**src/rtl/hack_loader.sv**
```systemverilog
// hack_loader: frames a UART byte stream into 16-bit words, writes them to program RAM, gates CPU reset on a verified frame
// Ports: clk/reset (sync, active-high); rx_valid/rx_byte byte strobe in;
// ram_data/ram_load/ram_address RAM write port; cpu_reset, done, error status (all registered).
module hack_loader #(
    parameter int ADDR_W    = 13,
    parameter int BASE_ADDR = 0,
    parameter int TIMEOUT   = 1_000_000
) (
    input  logic              clk,
    input  logic              reset,
    input  logic              rx_valid,
    input  logic [7:0]        rx_byte,
    output logic [15:0]       ram_data,
    output logic              ram_load,
    output logic [ADDR_W-1:0] ram_address,
    output logic              cpu_reset,
    output logic              done,
    output logic              error
);
    localparam int TW = $clog2(TIMEOUT + 1);
    typedef enum logic [2:0] {IDLE, LEN_HI, LEN_LO, W_HI, W_LO, CHK, DONE, ERR} state_t;
    state_t state_q, state_d;
    logic [7:0] sum_q, sum_d, hi_q, hi_d;
    logic [15:0] len_q, len_d, data_d, n;
    logic [16:0] cnt_q, cnt_d, cnt_inc;
    logic [TW-1:0] tmo_q, tmo_d;
    logic [ADDR_W-1:0] addr_d;
    logic load_d, timed;
    always_comb begin
        timed   = state_q inside {LEN_HI, LEN_LO, W_HI, W_LO, CHK};
        n       = {len_q[15:8], rx_byte};
        cnt_inc = cnt_q + 17'd1;
        state_d = state_q;
        sum_d   = sum_q;
        hi_d    = hi_q;
        len_d   = len_q;
        cnt_d   = cnt_q;
        load_d  = 1'b0;
        data_d  = ram_data;
        // the address advances in the cycle after each write pulse
        addr_d  = ram_load ? ram_address + 1'b1 : ram_address;
        tmo_d   = (!timed || rx_valid) ? '0 : (tmo_q == TW'(TIMEOUT) ? tmo_q : tmo_q + 1'b1);
        if (rx_valid) begin
            unique case (state_q)
                IDLE, DONE, ERR: if (rx_byte == 8'hA5) begin
                    state_d = LEN_HI;
                    sum_d   = '0;
                    cnt_d   = '0;
                    addr_d  = ADDR_W'(BASE_ADDR);
                end
                LEN_HI: begin
                    len_d[15:8] = rx_byte;
                    sum_d       = sum_q + rx_byte;
                    state_d     = LEN_LO;
                end
                LEN_LO: begin
                    len_d   = n;
                    sum_d   = sum_q + rx_byte;
                    state_d = (32'(n) > (32'd1 << ADDR_W)) ? ERR : (n == 16'd0 ? CHK : W_HI);
                end
                W_HI: begin
                    hi_d    = rx_byte;
                    sum_d   = sum_q + rx_byte;
                    state_d = W_LO;
                end
                W_LO: begin
                    sum_d   = sum_q + rx_byte;
                    load_d  = 1'b1;
                    data_d  = {hi_q, rx_byte};
                    cnt_d   = cnt_inc;
                    state_d = (cnt_inc == {1'b0, len_q}) ? CHK : W_HI;
                end
                CHK: state_d = (rx_byte == sum_q) ? DONE : ERR;
            endcase
        end else if (timed && tmo_q == TW'(TIMEOUT - 1)) begin
            // this idle edge would bring the count to TIMEOUT
            state_d = ERR;
        end
    end
    always_ff @(posedge clk) begin
        if (reset) begin
            state_q     <= IDLE;
            sum_q       <= '0;
            hi_q        <= '0;
            len_q       <= '0;
            cnt_q       <= '0;
            tmo_q       <= '0;
            ram_load    <= 1'b0;
            ram_data    <= '0;
            ram_address <= ADDR_W'(BASE_ADDR);
            cpu_reset   <= 1'b1;
            done        <= 1'b0;
            error       <= 1'b0;
        end else begin
            state_q     <= state_d;
            sum_q       <= sum_d;
            hi_q        <= hi_d;
            len_q       <= len_d;
            cnt_q       <= cnt_d;
            tmo_q       <= tmo_d;
            ram_load    <= load_d;
            ram_data    <= data_d;
            ram_address <= addr_d;
            cpu_reset   <= state_d != DONE;
            done        <= state_d == DONE;
            error       <= state_d == ERR;
        end
    end
endmodule

```
**config.mk**
```make
export PLATFORM = ihp-sg13g2
export DESIGN_NAME = hack_loader
export DESIGN_NICKNAME = d
export VERILOG_FILES = /design/src/rtl/hack_loader.sv
export SDC_FILE = /design/constraint.sdc
export NUM_CORES = 1
export LEC_CHECK = 0
export CORE_ASPECT_RATIO = 0.7
export CORE_MARGIN = 22
export CORE_UTILIZATION = 45
export DETAILED_ROUTE_END_ITERATION = 10
export DONT_BUFFER_PORTS = 1
export HOLD_SLACK_MARGIN = 0.02
export MAX_ROUTING_LAYER = Metal4
export PLACE_DENSITY = 0.63
export RECOVER_POWER = 50
export SYNTH_ARGS = -nofsm -noshare
export SYNTH_HDL_FRONTEND = slang
export SYNTH_SLANG_ARGS = --single-unit
```
**constraint.sdc**
```tcl
create_clock -name clk -period 3.08 [get_ports clk]
set_input_delay 0.462 -clock clk [delete_from_list [all_inputs] [get_ports clk]]
set_output_delay 0.462 -clock clk [all_outputs]
set_load 0.005 [all_outputs]
```
# ---- Word level (Yosys, flattened, before mapping)
# Index checks and enable logic that the tools add are counted.
dict set report totals {
  register_bits 105
  in_bits 11
  output_inout_bits 33
  elab_cells 70
}
dict set report op_classes {
  add_sub_neg 4
  n_lt_le_gt_ge 1
  eq_ne 16
  muxes 17
  bitwise_logic 1
  n_reduce_logical 18
}
# cell n
set ops {}
lappend ops {{$mux W13} 4}
lappend ops {{$eq A20 B20 Y1 const B} 2}
lappend ops {{$pmux W17 S2} 1}
lappend ops {{$add A20 B1 Y20 const B} 1}
lappend ops {{$eq A3 B3 Y1 const B} 6}
lappend ops {{$mux W3} 6}
lappend ops {{$pmux W3 S6} 1}
lappend ops {{$add A17 B1 Y17 const B} 1}
lappend ops {{$eq A17 B16 Y1} 1}
lappend ops {{$mux W17} 1}
lappend ops {{$gt A16 B14 Y1 const B} 1}
lappend ops {{$logic_not A16 Y1} 1}
lappend ops {{$pmux W8 S2} 1}
lappend ops {{$add A13 B1 Y13 const B} 1}
lappend ops {{$add A8 B8 Y8} 1}
lappend ops {{$eq A8 B8 Y1} 1}
lappend ops {{$eq A8 B8 Y1 const B} 1}
lappend ops {{$mux W8} 1}
lappend ops {{$reduce_and A2 Y1} 4}
lappend ops {{$eq A3 B2 Y1 const B} 2}
lappend ops {{$reduce_and A3 Y1} 2}
lappend ops {{$reduce_bool A5 Y1} 1}
lappend ops {{$reduce_bool A2 Y1} 2}
lappend ops {{$reduce_or A2 Y1} 2}
lappend ops {{11 further kinds} 12}

# ---- Longest topological paths before layout
# Gate-level depths: netlist (run 1).
dict set report logic_depth {
  word_depth 6
  mapped_depth 11
  mapped_depth_nobuf 9
}

# ---- Least setup slack after synthesis (run 1)
# No wires, ideal clock.
dict set report synth_timing {
  kind {input to register}
  start {input rx_byte[0]}
  end {register sum_q[5]}
  setup_time_ns 0.126
  t_arrival_ns 1.543
  t_required_ns 2.954
  path_slack_ns 1.410
  cell_stages 10
  n_path_buf 2
  cell_sequence {buf_8 -> and2_1 -> buf_2 -> a221oi_1 -> nor4_2 -> o21ai_1 -> nand2_1 -> xnor2_1 -> mux2_1 -> a21oi_1}
}
dict set report synth_between {
  elab_chain_cells 3
  elab_cells_between_ends 5
  cone_classes {1 x add/sub; 2 x eq/ne; 1 x mux; 1 x reduce/logical}
}
# element line
set synth_rtl {}
lappend synth_rtl {{start: declaration} 12} ;# input logic [7:0] rx_byte,
lappend synth_rtl {{parallel branches: the longest is 3 deep, another holds $add A8 B8 Y8} n/a}
lappend synth_rtl {{end signal: assignment} 96} ;# sum_q <= sum_d;
lappend synth_rtl {{end: declaration} 23} ;# logic [7:0] sum_q, sum_d, hi_q, hi_d;
# Several ways; the timed one is not identified.
# A chain may end at the register's enable or synchronous reset.

# ---- Final worst setup path (run 1)
dict set report layout_timing {
  start {register cnt_q[4]}
  end {register state_q[2]}
}
dict set report layout_between {
  elab_chain_cells 5
}
# element line
set layout_rtl {}
lappend layout_rtl {{start: declaration} 25} ;# logic [16:0] cnt_q, cnt_d, cnt_inc;
lappend layout_rtl {{start signal: assignment} 99} ;# cnt_q <= cnt_d;
lappend layout_rtl {{$add A17 B1 Y17} 32} ;# cnt_inc = cnt_q + 17'd1;
lappend layout_rtl {{$eq A17 B16 Y1} 71} ;# state_d = (cnt_inc == {1'b0, len_q}) ? CHK : W_HI;
lappend layout_rtl {{$mux W3} 71}
lappend layout_rtl {{$pmux W3 S6} 44} ;# unique case (state_q)
lappend layout_rtl {{$mux W3} 43} ;# if (rx_valid) begin
lappend layout_rtl {{end signal: assignment} 95} ;# state_q <= state_d;
lappend layout_rtl {{end: declaration} 22} ;# state_t state_q, state_d;
# No other way between the ends.

==> summary.txt, run 1 <==
Detailed routing
  – Final Routed Wirelength: around 19 mm
  – Drt drc: 0
  – DRT iter0 DRCs: approximately 230
  – Avg WL per Cell: around 24 µm
  – Via count: approximately 4900
  – Vias per inst: slightly above 6
  – DR pass1 iterations: 4
  – Antenna viol nets, final: 0

STA
  – Final setup viols: 0
  – Setup TNS: 0 ns
  – Worst Setup Slack, final: between 1 and 1.5 ns
  – RSZ-0062 raised after global routing: false
  – Final Max Slew Viols: 0
  – Max-fanout violation count: 1
  – Max Clk Rate: 0.522 GHz
  – Final Skew: roughly 0.0076 ns
  – Hold Fails Final Rpt: 0
  – Slew @ Worst Pin: 0.549 ns
  – Crit path time final: ~1.9 ns
  – Period utilization: 62.2%
  – Slew HR: slightly below 80%

Yosys
  – Mean post-synth cell area: about 15 µm²
  – Yosys warns: 1
  – Most instantiated library cell after synthesis: nand2_1
  – Compound-Gate Fraction of Synth Area: 11.6%
  – Mux contribution to synthesized area: between 1.5 and 2%
  – Post-Synthesis Cells: between 700 and 800
  – Mapped Area: about 11000 µm²
  – #FFs+latches synth: between 100 and 150
  – Area fraction of the dominant cell type after synthesis: 47.0%
  – Sequential share of the synthesized area: between 40% and 50%
  – Simple-gate share of the synthesized area: 26.5%
  – Top cells by area, synth: dfrbpq_1, nand2_1, a21oi_1
  – Main flop type after synthesis: dfrbpq_1
  – Main combinational cell family by area after synthesis: simple AND/OR/NAND/NOR gates
  – Xor/xnor cell area share of the yosys netlist: under 10%
  – Yosys cell types: 36
  – Cell type with the largest total area after synthesis: dfrbpq_1
  – Synth cell count leaders: nand2_1, dfrbpq_1, a21oi_1

Worst setup path
  – Reg2reg setup slack: about 1.2 ns
  – Worst-path fanout max: 8
  – Crit path required time: 3.25 ns
  – CP arrival: approximately 2.1 ns
  – Worst Setup End Kind: flop
  – Setup CP Type: flop to flop
  – CP Launch Type: flop

GRT
  – Vias in the first global route: around 4900
  – First-pass GRT wire length: slightly above 30 mm
  – GR Overflow Total: 0
  – Total track usage: under 10%
  – Largest net degree at the start of global routing: roughly 70
  – Initial antenna violation count: 0

Floorplanning
  – Ports: 44
  – Die Footprint: roughly 40000 µm²
  – Chip width: around 230 µm
  – Core area: 23900 µm²
  – Tap Cells: 0
  – Initial Utilization: between 40 and 50%
  – Die H: between 150 and 200 µm
  – Row count: 34

Outcome
  – Status: finished, violations left
  – Failing checks: fanout limit

Finish
  – # fillers: about 1400
  – Share of cells above drive strength 1: 2.86%
  – Sequential cell area: a little over 5000 µm²
  – Multi-input gate area: a little over 5000 µm²
  – # diodes: 0
  – Final net count: 810
  – Area grow syn2layout: 10.6%

Power
  – PD cells: 267 nW/µm²
  – Maximum vdd drop: roughly 4.7 mV
  – Leakage power: approximately 790 nW

Clocking
  – CTS Hold Bufs: 0
  – Clock Latency Late Sink: 0.30 ns
  – H-tree depth: 4
  – Max Root-Sink Buffers: 2
  – Root Driver: buf_8
  – Resize count post-CTS: 0
  – TritonCTS clock tree: done
  – Post-CTS Setup Inserts: 0
  – Clock slew at reported path FFs: 0.03 ns
  – Cts bufs inserted: 17
  – CTS sink cnt: roughly 110

Placement
  – RD Place Congestion: between 0.6 and 0.7
  – Worst slack at placement: approximately 1.2 ns
  – Dpl hpwl: about 14 mm
  – IO buf count: 0

Hold path
  – Hold WC Path Type: input pin to flop

Run
  – Max_cap viols: 0
-- critical path, stage by stage, from the launching register on --
cell and delay (ns):
dfrbpq_1 0.27, nand3_1 0.25, nor3_2 0.26, buf_1 0.20, nand3_1 0.16, or3_1 0.16
mux2_1 0.12, nor4_2 0.18, nand3_1 0.11, a21oi_1 0.08
-- stage by stage --
step / std cells / util, % / hold slack [ns] / cell area [µm²] / total power (W)
global route: 804 / 50.6 / 0.209 / 12100 / 0.00333
global placement: 780 / 47.3 / 0.280 / 11300 / 0.00205
detailed placement: 780 / 47.3 / 0.288 / 11300 / 0.00206
floorplan: 810 / - / 0.269 / 11700 / 0.00205
finish: 804 / 50.6 / 0.217 / 12100 / 0.00324
CTS: 804 / 50.6 / 0.225 / 12100 / 0.00326
-- final cells by class --
| cell class | instances | share of cell area, % |
|---|---|---|
| Timing Repair Buffer | 25 | 1.50 |
| Multi-Input combinational cell | 524 | 42.2 |
| Clock inverter | 7 | 0.315 |
| Tie cell | 105 | 6.30 |
| Clock buffer | 17 | 6.19 |
| Inverter | 21 | 0.945 |
| Sequential cell | 105 | 42.5 |
-- path summary, 6_finish.rpt --
kind	to	depth (start not counted)	start
worst min register to register	ram_data[8]	2	hi_q[0]
worst max-delay path	state_q[2]	9	cnt_q[4]
worst min-delay path	sum_q[5]	1	reset
worst max register to register	state_q[2]	9	cnt_q[4]
-- per-layer routing --
layer	part of all wire, %	GRT usage (%)	vias to the layer above	wire, µm
Metal5	0	-	-	0
Metal4	2.7	0.0652	0	523
Metal3	46	11.0	107	8780
Metal2	51	15.4	2200	9840
Metal1	-	-	2550	-
-- where the power goes --
part           internal, W  switching, W
combinational    0.0000535     0.0000944
clock             0.000784      0.000406
sequential         0.00188     0.0000190
-- sequential cells by signal, summed over array words and instances (netlist names) --
signal / flops
cnt_q: 17
ram_load: 1
len_q: 16
error: 1
hi_q: 8
ram_data: 16
done: 1
cpu_reset: 1
sum_q: 8
tmo_q: 20
ram_address: 13
state_q: 3
-- cell usage in the layout, fill, tap and decap left out, types with 12 or more instances in the layout --
cell      instances
nand2_1         109
dfrbpq_1        105
tiehi           105
a21oi_1          78
nor2_1           72
o21ai_1          39
xnor2_1          30
inv_1            28
buf_1            25
xor2_1           24
nand3_1          23
nor3_1           19
buf_16           16
and2_1           13
and4_1           12
nand4_1          12
-- cell families after synthesis --
| kind of cell | count (synthesis) |
|---|---|
| flip-flops | 105 |
| AND/OR/NAND/NOR | 328 |
| multiplexers | 9 |
| buffers and inverters | 76 |
| AO/OA/AOI/OAI | 133 |
| other | 1 |
| XOR/XNOR | 54 |
(Power assumes the default switching activity.)
==> run 2, diff against run 1 <==
--- a/config.mk
+++ b/config.mk
@@ -12,7 +12,7 @@
 export DONT_BUFFER_PORTS = 1
 export HOLD_SLACK_MARGIN = 0.02
 export MAX_ROUTING_LAYER = Metal4
-export PLACE_DENSITY = 0.63
+export PLACE_DENSITY = 0.65
 export RECOVER_POWER = 50
 export SYNTH_ARGS = -nofsm -noshare
 export SYNTH_HDL_FRONTEND = slang
==> constraint.sdc (replaced) <==
create_clock -name clk -period 1.6 [get_ports clk]
set_input_delay 0.24 -clock clk [delete_from_list [all_inputs] [get_ports clk]]
set_output_delay 0.24 -clock clk [all_outputs]
set_load 0.005 [all_outputs]
==> run 2 against run 1 <==
  * The flow still finishes with violations (fanout limit)
  * Maximum frequency rose by 22%
  * Setup slack got worse by 1.1 ns
  * Die area did not move
  * Wire length rose by 5.1%
  * Largest cell class unchanged
  * Highest routed layer unchanged
==> summary.txt, run 2 (synthesized netlist as in run 1, its figures left out) <==
Worst setup path
  – FF-to-FF End: state_q[2]
  – Worst Setup EP: state_q[2]
  – Crit path required time: 1.78 ns (-1.47 ns)
  – CP arrival: 1.75 ns (-0.34 ns)
  – CP Launch Type: flop
  – Worst-path fanout max: 8 (unchanged)
  – CP peak stage delay: 0.23 ns (-0.04 ns)
  – Crit-path slowest cell: nor4_2
  – Worst Setup End Kind: flop
  – Setup CP Type: flop to flop
  – Worst Setup SP: cnt_q[1]
  – Worst R2R Start: cnt_q[1]
  – Crit-path most repeated cell: nand3_1
  – CP cell instances: nand3_1 > nor3_2 > buf_8 > and3_2 > mux2_1 > nand4_1 > nor4_2 > nand3_1 > a21oi_1
  – Reg2reg setup slack: 0.03 ns (-1.14 ns)
  – R2R depth: 9 (unchanged)

Finish
  – Most flops, register: tmo_q
  – Share of cells above drive strength 1: 4.60% (+1.7 points)
  – # fillers: 1352 (unchanged)
  – Commonest non-fill, non-tap cell in the layout: nand2_1
  – Final net count: 853 (+5.3%)
  – # diodes: 0 (unchanged)
  – Max FFs per register: 20 (unchanged)
  – Core Util, Final: 52.2% (+1.6 points)
  – Area grow syn2layout: 14.1%
  – Regs by FF count: tmo_q: 20 flops, cnt_q: 17 flops
  – Most frequent cells in the layout: nand2_1, tiehi, dfrbpq_1

STA
  – Max Clk Rate: 0.636 GHz (+22%)
  – Max-fanout violation count: 1 (unchanged)
  – Period utilization: 98.2% (+36 points)
  – Hold Fails Final Rpt: 0 (unchanged)
  – Slew @ Worst Pin: 0.402 ns (-0.147 ns)
  – Slew HR: 84.0% (+5.9 points)
  – Final setup viols: 0 (unchanged)
  – RSZ-0062 raised after global routing: true
  – Final Max Slew Viols: 0 (unchanged)
  – Final Skew: 0.00325 ns (-0.00436 ns)
  – Crit path time final: 1.57 ns (-0.344 ns)

Outcome
  – Failing checks: fanout limit
  – Status: finished, violations left

GRT
  – Initial antenna violation count: 0 (unchanged)
  – GR Overflow Total: 0 (unchanged)
  – First-pass GRT wire length: 31.7 mm (+3.0%)
  – Total track usage: 9.26% (+0.28 points)
  – Vias in the first global route: 5062 (+3.3%)
  – Largest net degree at the start of global routing: 65 (-5.8%)

Hold path
  – Hold WC Path Type: input pin to flop

Placement
  – Dpl hpwl: 14.7 mm (+2.2%)
  – IO buf count: 0 (unchanged)
  – RD Place Congestion: 0.594 (-1.3%)

Clocking
  – Root Driver: buf_8
  – H-tree depth: 4 (unchanged)
  – Max Root-Sink Buffers: 2 (unchanged)
  – TritonCTS clock tree: done
  – Cts bufs inserted: 17 (unchanged)
  – Clock Latency Late Sink: 0.30 ns (about the same)
  – Clock slew at reported path FFs: 0.03 ns (about the same)
  – CTS sink cnt: 105 (unchanged)

Floorplanning
  – Ports: 44 (unchanged)
  – Row count: 34 (unchanged)
  – Core area: 23900 µm² (unchanged)
  – Chip width: 230 µm (unchanged)
  – Die Footprint: 40200 µm² (unchanged)
  – Initial Utilization: 45.7% (unchanged)
  – Tap Cells: 0 (unchanged)
  – Die H: 174 µm (unchanged)

Power
  – Total power: 0.00623 W (+93%)
  – Maximum vdd drop: 17.8 mV (+280%)
  – PD cells: 499 nW/µm² (+87%)
  – Leakage power: 770 nW (-2.9%)

Detailed routing
  – Antenna viol nets, final: 0 (unchanged)
  – DRT iter0 DRCs: 247 (+9.3%)
  – DR pass1 iterations: 5 (+1)
  – Via count: 5040 (+3.8%)
  – Drt drc: 0 (unchanged)
  – Avg WL per Cell: 23.7 µm (-0.24%)
  – Vias per inst: 5.95 (-1.5%)
  – Final Routed Wirelength: 20.1 mm (+5.1%)

Run
  – Max_cap viols: 0 (unchanged)
-- run 2: worst min path at each step --
stage | from | depth (start not counted) | to
floorplan | hi_q[2] | 2 | ram_data[10]
global placement | hi_q[3] | 2 | ram_data[11]
detailed placement | hi_q[2] | 2 | ram_data[10]
CTS | reset | 1 | hi_q[3]
global route | rx_byte[2] | 2 | hi_q[2]
finish | reset | 1 | sum_q[0]
-- run 2: worst max-delay path, delay by kind of cell, from the launching register on --
| kind | cells | cell delay, ns |
|---|---|---|
| flip-flops | 1 | 0.18 |
| AO/OA/AOI/OAI | 1 | 0.08 |
| buffers and inverters | 1 | 0.11 |
| multiplexers | 1 | 0.12 |
| AND/OR/NAND/NOR | 6 | 0.94 |
-- run 2: metrics by stage --
stage	worst slack, ns	TNS, ns	std cells	cell area (µm²)	hold slack (ns)
5_1_grt	-0.0580	-0.0721	847	12500	0.0356
6_report	0.0287	0	847	12500	0.0120
4_1_cts	0.0132	0	843	12400	0.0293
3_5_place_dp	-0.0333	-0.0333	816	11600	0.284
3_3_place_gp	0.0859	0	816	11600	0.282
2_1_floorplan	0.0864	0	810	11700	0.269
-- run 2: final cells by class --
type	count	area [µm²]	area share [%]
clock buffers	17	749	6.00
clock inverters	7	38.1	0.305
inverters	21	114	0.915
multi-input cells	524	5140	41.2
flip-flops and latches	105	5150	41.2
tie cells	105	762	6.10
repair buffers	68	535	4.29
-- run 2: power breakdown --
| group | switching, W | internal [W] | total [W] |
|---|---|---|---|
| clock | 0.000766 | 0.00151 | 0.00228 |
| combinational | 0.000189 | 0.000112 | 0.000301 |
| sequential | 0.0000367 | 0.00362 | 0.00365 |
| total | 0.000992 | 0.00524 | 0.00623 |
-- run 2: timing repair --
action	in CTS	in global routing
setup buffers	2	4
pin swaps	1	12
hold buffers	1	0
endpoints found under the setup margin	1	7
gates resized for setup	0	12
hold endpoints to repair	5	0
-- run 2: per-layer routing --
metal   wire length [µm]  global-route usage [%]  vias to the layer above
Metal1                 -                       -                     2643
Metal2             10400                    16.0                     2278
Metal3              9060                    11.2                      119
Metal4               653                  0.0652                        0
Metal5                 0                       -                        -
==> run 3, diff against run 2 <==
--- a/config.mk
+++ b/config.mk
@@ -10,9 +10,10 @@
 export CORE_UTILIZATION = 45
 export DETAILED_ROUTE_END_ITERATION = 10
 export DONT_BUFFER_PORTS = 1
+export GPL_TIMING_DRIVEN = 0
 export HOLD_SLACK_MARGIN = 0.02
 export MAX_ROUTING_LAYER = Metal4
-export PLACE_DENSITY = 0.65
+export PLACE_DENSITY = 0.63
 export RECOVER_POWER = 50
 export SYNTH_ARGS = -nofsm -noshare
 export SYNTH_HDL_FRONTEND = slang
==> constraint.sdc (replaced) <==
create_clock -name clk -period 2.05 [get_ports clk]
set_input_delay 0.3075 -clock clk [delete_from_list [all_inputs] [get_ports clk]]
set_output_delay 0.3075 -clock clk [all_outputs]
set_load 0.005 [all_outputs]
==> run 3 against run 2 <==
  * The flow still finishes with violations (fanout limit)
  * Highest routed layer unchanged
  * Utilization rose by 1.7 points
  * Count of clock-buffer cells in the layout is the same
  * Design area grew 3.2%
  * Final cell count is 4.4% higher
==> summary.txt, run 3 (synthesized netlist as in run 1, its figures left out) <==
Detailed routing
  – Antenna viol nets, final: 0 (unchanged)
  – Avg WL per Cell: 25.7 µm (+8.3%)
  – Drt drc: 0 (unchanged)
  – Vias per inst: 5.89 (-0.97%)
  – DRT iter0 DRCs: 350 (+42%)
  – DRT Metal2 WL: 11.5 mm (+11%)
  – Final Routed Wirelength: 22.7 mm (+13%)
  – Via count: 5209 (+3.4%)
  – DR WL Metal4: 619 µm (-5.2%)
  – Metal3 WL post-DR: 10.6 mm (+17%)
  – DR pass1 iterations: 5 (unchanged)

Floorplanning
  – Core area: 23900 µm² (unchanged)
  – Die Footprint: 40200 µm² (unchanged)
  – Ports: 44 (unchanged)
  – Row count: 34 (unchanged)
  – Tap Cells: 0 (unchanged)
  – Chip width: 230 µm (unchanged)
  – Die H: 174 µm (unchanged)
  – Initial Utilization: 45.7% (unchanged)

Clocking
  – Cts bufs inserted: 17 (unchanged)
  – CTS sink cnt: 105 (unchanged)
  – Root Driver: buf_8
  – Clock slew at reported path FFs: 0.03 ns (about the same)
  – H-tree depth: 4 (unchanged)
  – TritonCTS clock tree: done
  – Clock Latency Late Sink: 0.30 ns (about the same)
  – Max Root-Sink Buffers: 2 (unchanged)
  – CTS Hold Bufs: 0 (-1)

STA
  – Max-fanout violation count: 1 (unchanged)
  – Final Max Slew Viols: 0 (unchanged)
  – Slew @ Worst Pin: 0.505 ns (+0.103 ns)
  – Final setup viols: 0 (unchanged)
  – Crit path time final: approximately 1.9 ns
  – Final Skew: 0.00379 ns (+0.000537 ns)
  – Max Clk Rate: ~0.52 GHz
  – RSZ-0062 raised after global routing: false
  – Setup TNS: 0 ns (unchanged)
  – Hold Fails Final Rpt: 0 (unchanged)
  – Period utilization: approximately 93%
  – Worst Setup Slack, final: 0.145 ns (+0.116 ns)
  – Slew HR: 79.9% (-4.1 points)

Outcome
  – Failing checks: fanout limit
  – Status: finished, violations left

Hold path
  – WHS Endpoint: len_q[8]
  – Hold Crit Start: rx_byte[0]
  – Hold WC Path Type: input pin to flop
  – Cells on Worst Hold Path: 3 (+2)

Power
  – Comb power frac: 6.2% (+1.4 points)
  – Net Sw Frac: 16.9% (+1.0 points)
  – PD cells: 384 nW/µm² (-23%)
  – Leakage power: 741 nW (-3.8%)
  – Maximum vdd drop: 69.5 mV (+290%)
  – Total power: 0.00494 W (-21%)
  – Net Switching: 0.000837 W (-16%)
  – Pint: 0.00411 W (-22%)
  – Register share of total power: 57.5% (-1.1 points)
  – Clock network fraction of total power: 36.3% (-0.2 points)

Finish
  – Regs by FF count: tmo_q: 20 flops, cnt_q: 17 flops
  – Area grow syn2layout: 17.8%
  – Share of cells above drive strength 1: 4.75% (+0.15 points)
  – Most frequent cells in the layout: nand2_1, tiehi, dfrbpq_1
  – Most flops, register: tmo_q
  – # diodes: 0 (unchanged)
  – Max FFs per register: 20 (unchanged)
  – Post-Layout Cell Count: 884 (+4.4%)
  – Core Util, Final: 53.8% (+1.7 points)
  – Final net count: 890 (+4.3%)
  – Commonest non-fill, non-tap cell in the layout: nand2_1

Worst setup path
  – Crit-path slowest cell: nor4_1
  – Cell family with most CP delay: buffers and inverters
  – CP cell instances: buf_2 > buf_1 > nor4_1 > and2_1 > nor2_1 > nor2b_1 > o21ai_1 > buf_1 > buf_2 > buf_1 > o21ai_1 > a21oi_1
  – CP Launch Type: input pin
  – Crit path required time: 2.22 ns (+0.44 ns)
  – Crit-path most repeated cell: buf_1
  – Setup CP Type: input pin to flop
  – Reg2reg setup slack: 0.17 ns (+0.14 ns)
  – CP Buf/Inv Count: 5 (+4)
  – CP peak stage delay: 0.30 ns (+0.07 ns)
  – Worst R2R Start: cnt_q[0]
  – Worst Setup SP: rx_byte[3]
  – Worst-path fanout max: 8 (unchanged)
  – CP arrival: 2.08 ns (+0.33 ns)
  – Worst Setup End Kind: flop
  – FF-to-FF End: cnt_q[14]
  – R2R depth: 19 (+10)

GRT
  – Total track usage: 10.6% (+1.3 points)
  – First-pass GRT wire length: 35.4 mm (+12%)
  – Initial antenna violation count: 0 (unchanged)
  – Vias in the first global route: 5306 (+4.8%)
  – Largest net degree at the start of global routing: 17 (-74%)
  – GR Overflow Total: 0 (unchanged)

Placement
  – Placed insts: 846 (+3.7%)
  – Dpl hpwl: 17.8 mm (+21%)
  – IO buf count: 0 (unchanged)
  – Worst slack at placement: -0.148 ns (-0.115 ns)
  – RD Place Congestion: 0.595 (+0.13%)

Run
  – Max_cap viols: 0 (unchanged)
==> run 3: per-layer routing <==
layer / vias to the layer above / share of wire (%) / global-route usage (%)
Metal1: 2721 / - / -
Metal2: 2361 / 51 / 17.7
Metal3: 127 / 46 / 13.1
Metal4: 0 / 2.7 / 0.174
Metal5: - / 0 / -
==> run 3: cell type report <==
class,count,area (µm²)
Buffer,55,557
Clock buffer,17,749
Clock inverter,7,38.1
Fill cell,1386,11100
Inverter,21,114
Multi-Input combinational cell,524,5120
Sequential cell,105,5150
Tie cell,105,762
Timing Repair Buffer,50,396
==> run 3: timing repair <==
| action | CTS | global route |
|---|---|---|
| setup buffers | 10 | 4 |
| setup endpoints to repair | 1 | 3 |
| pin swaps | 3 | 5 |
| resized for setup | 1 | 11 |
==> run 3: power groups by stage <==
stage | sequential, W | clock [W] | combinational [W]
floorplan | 0.00286 | 0 | 0.000217
global placement | 0.00287 | 0 | 0.000273
detailed placement | 0.00287 | 0 | 0.000301
CTS | 0.00284 | 0.00183 | 0.000303
global route | 0.00284 | 0.00190 | 0.000337
finish | 0.00284 | 0.00180 | 0.000305
==> run 3: worst max path at each step <==
| stage | to | slack, ns | depth (start not counted) |
|---|---|---|---|
| CTS | state_q[2] | 0.02 | 11 |
| floorplan | sum_q[5] | 0.53 | 10 |
| global route | cnt_q[14] | 0.02 | 19 |
| global placement | cnt_q[15] | 0.13 | 9 |
| detailed placement | cnt_q[15] | -0.15 | 12 |
| finish | cnt_q[15] | 0.14 | 12 |
==> run 3: per-stage QoR <==
| stage | hold WS [ns] | area [µm²] |
|---|---|---|
| 6_report | 0.198 | 12900 |
| 5_1_grt | 0.192 | 12900 |
| 4_1_cts | 0.180 | 12800 |
| 3_5_place_dp | 0.292 | 12000 |
| 3_3_place_gp | 0.283 | 11700 |
| 2_1_floorplan | 0.269 | 11700 |
==> run 3: worst reg2reg max path, stage delays in order (launching register included) <==
cell and delay [ns]:
dfrbpq_2 0.19, buf_8 0.08, nand3_1 0.09, buf_4 0.10
buf_8 0.08, nor3_2 0.14, buf_8 0.12, buf_8 0.07
nand3_1 0.12, buf_1 0.10, buf_1 0.06, buf_1 0.06
buf_1 0.06, buf_1 0.06, buf_1 0.06, buf_1 0.06
buf_1 0.07, a21o_1 0.12, a21oi_1 0.08, nor2_1 0.04
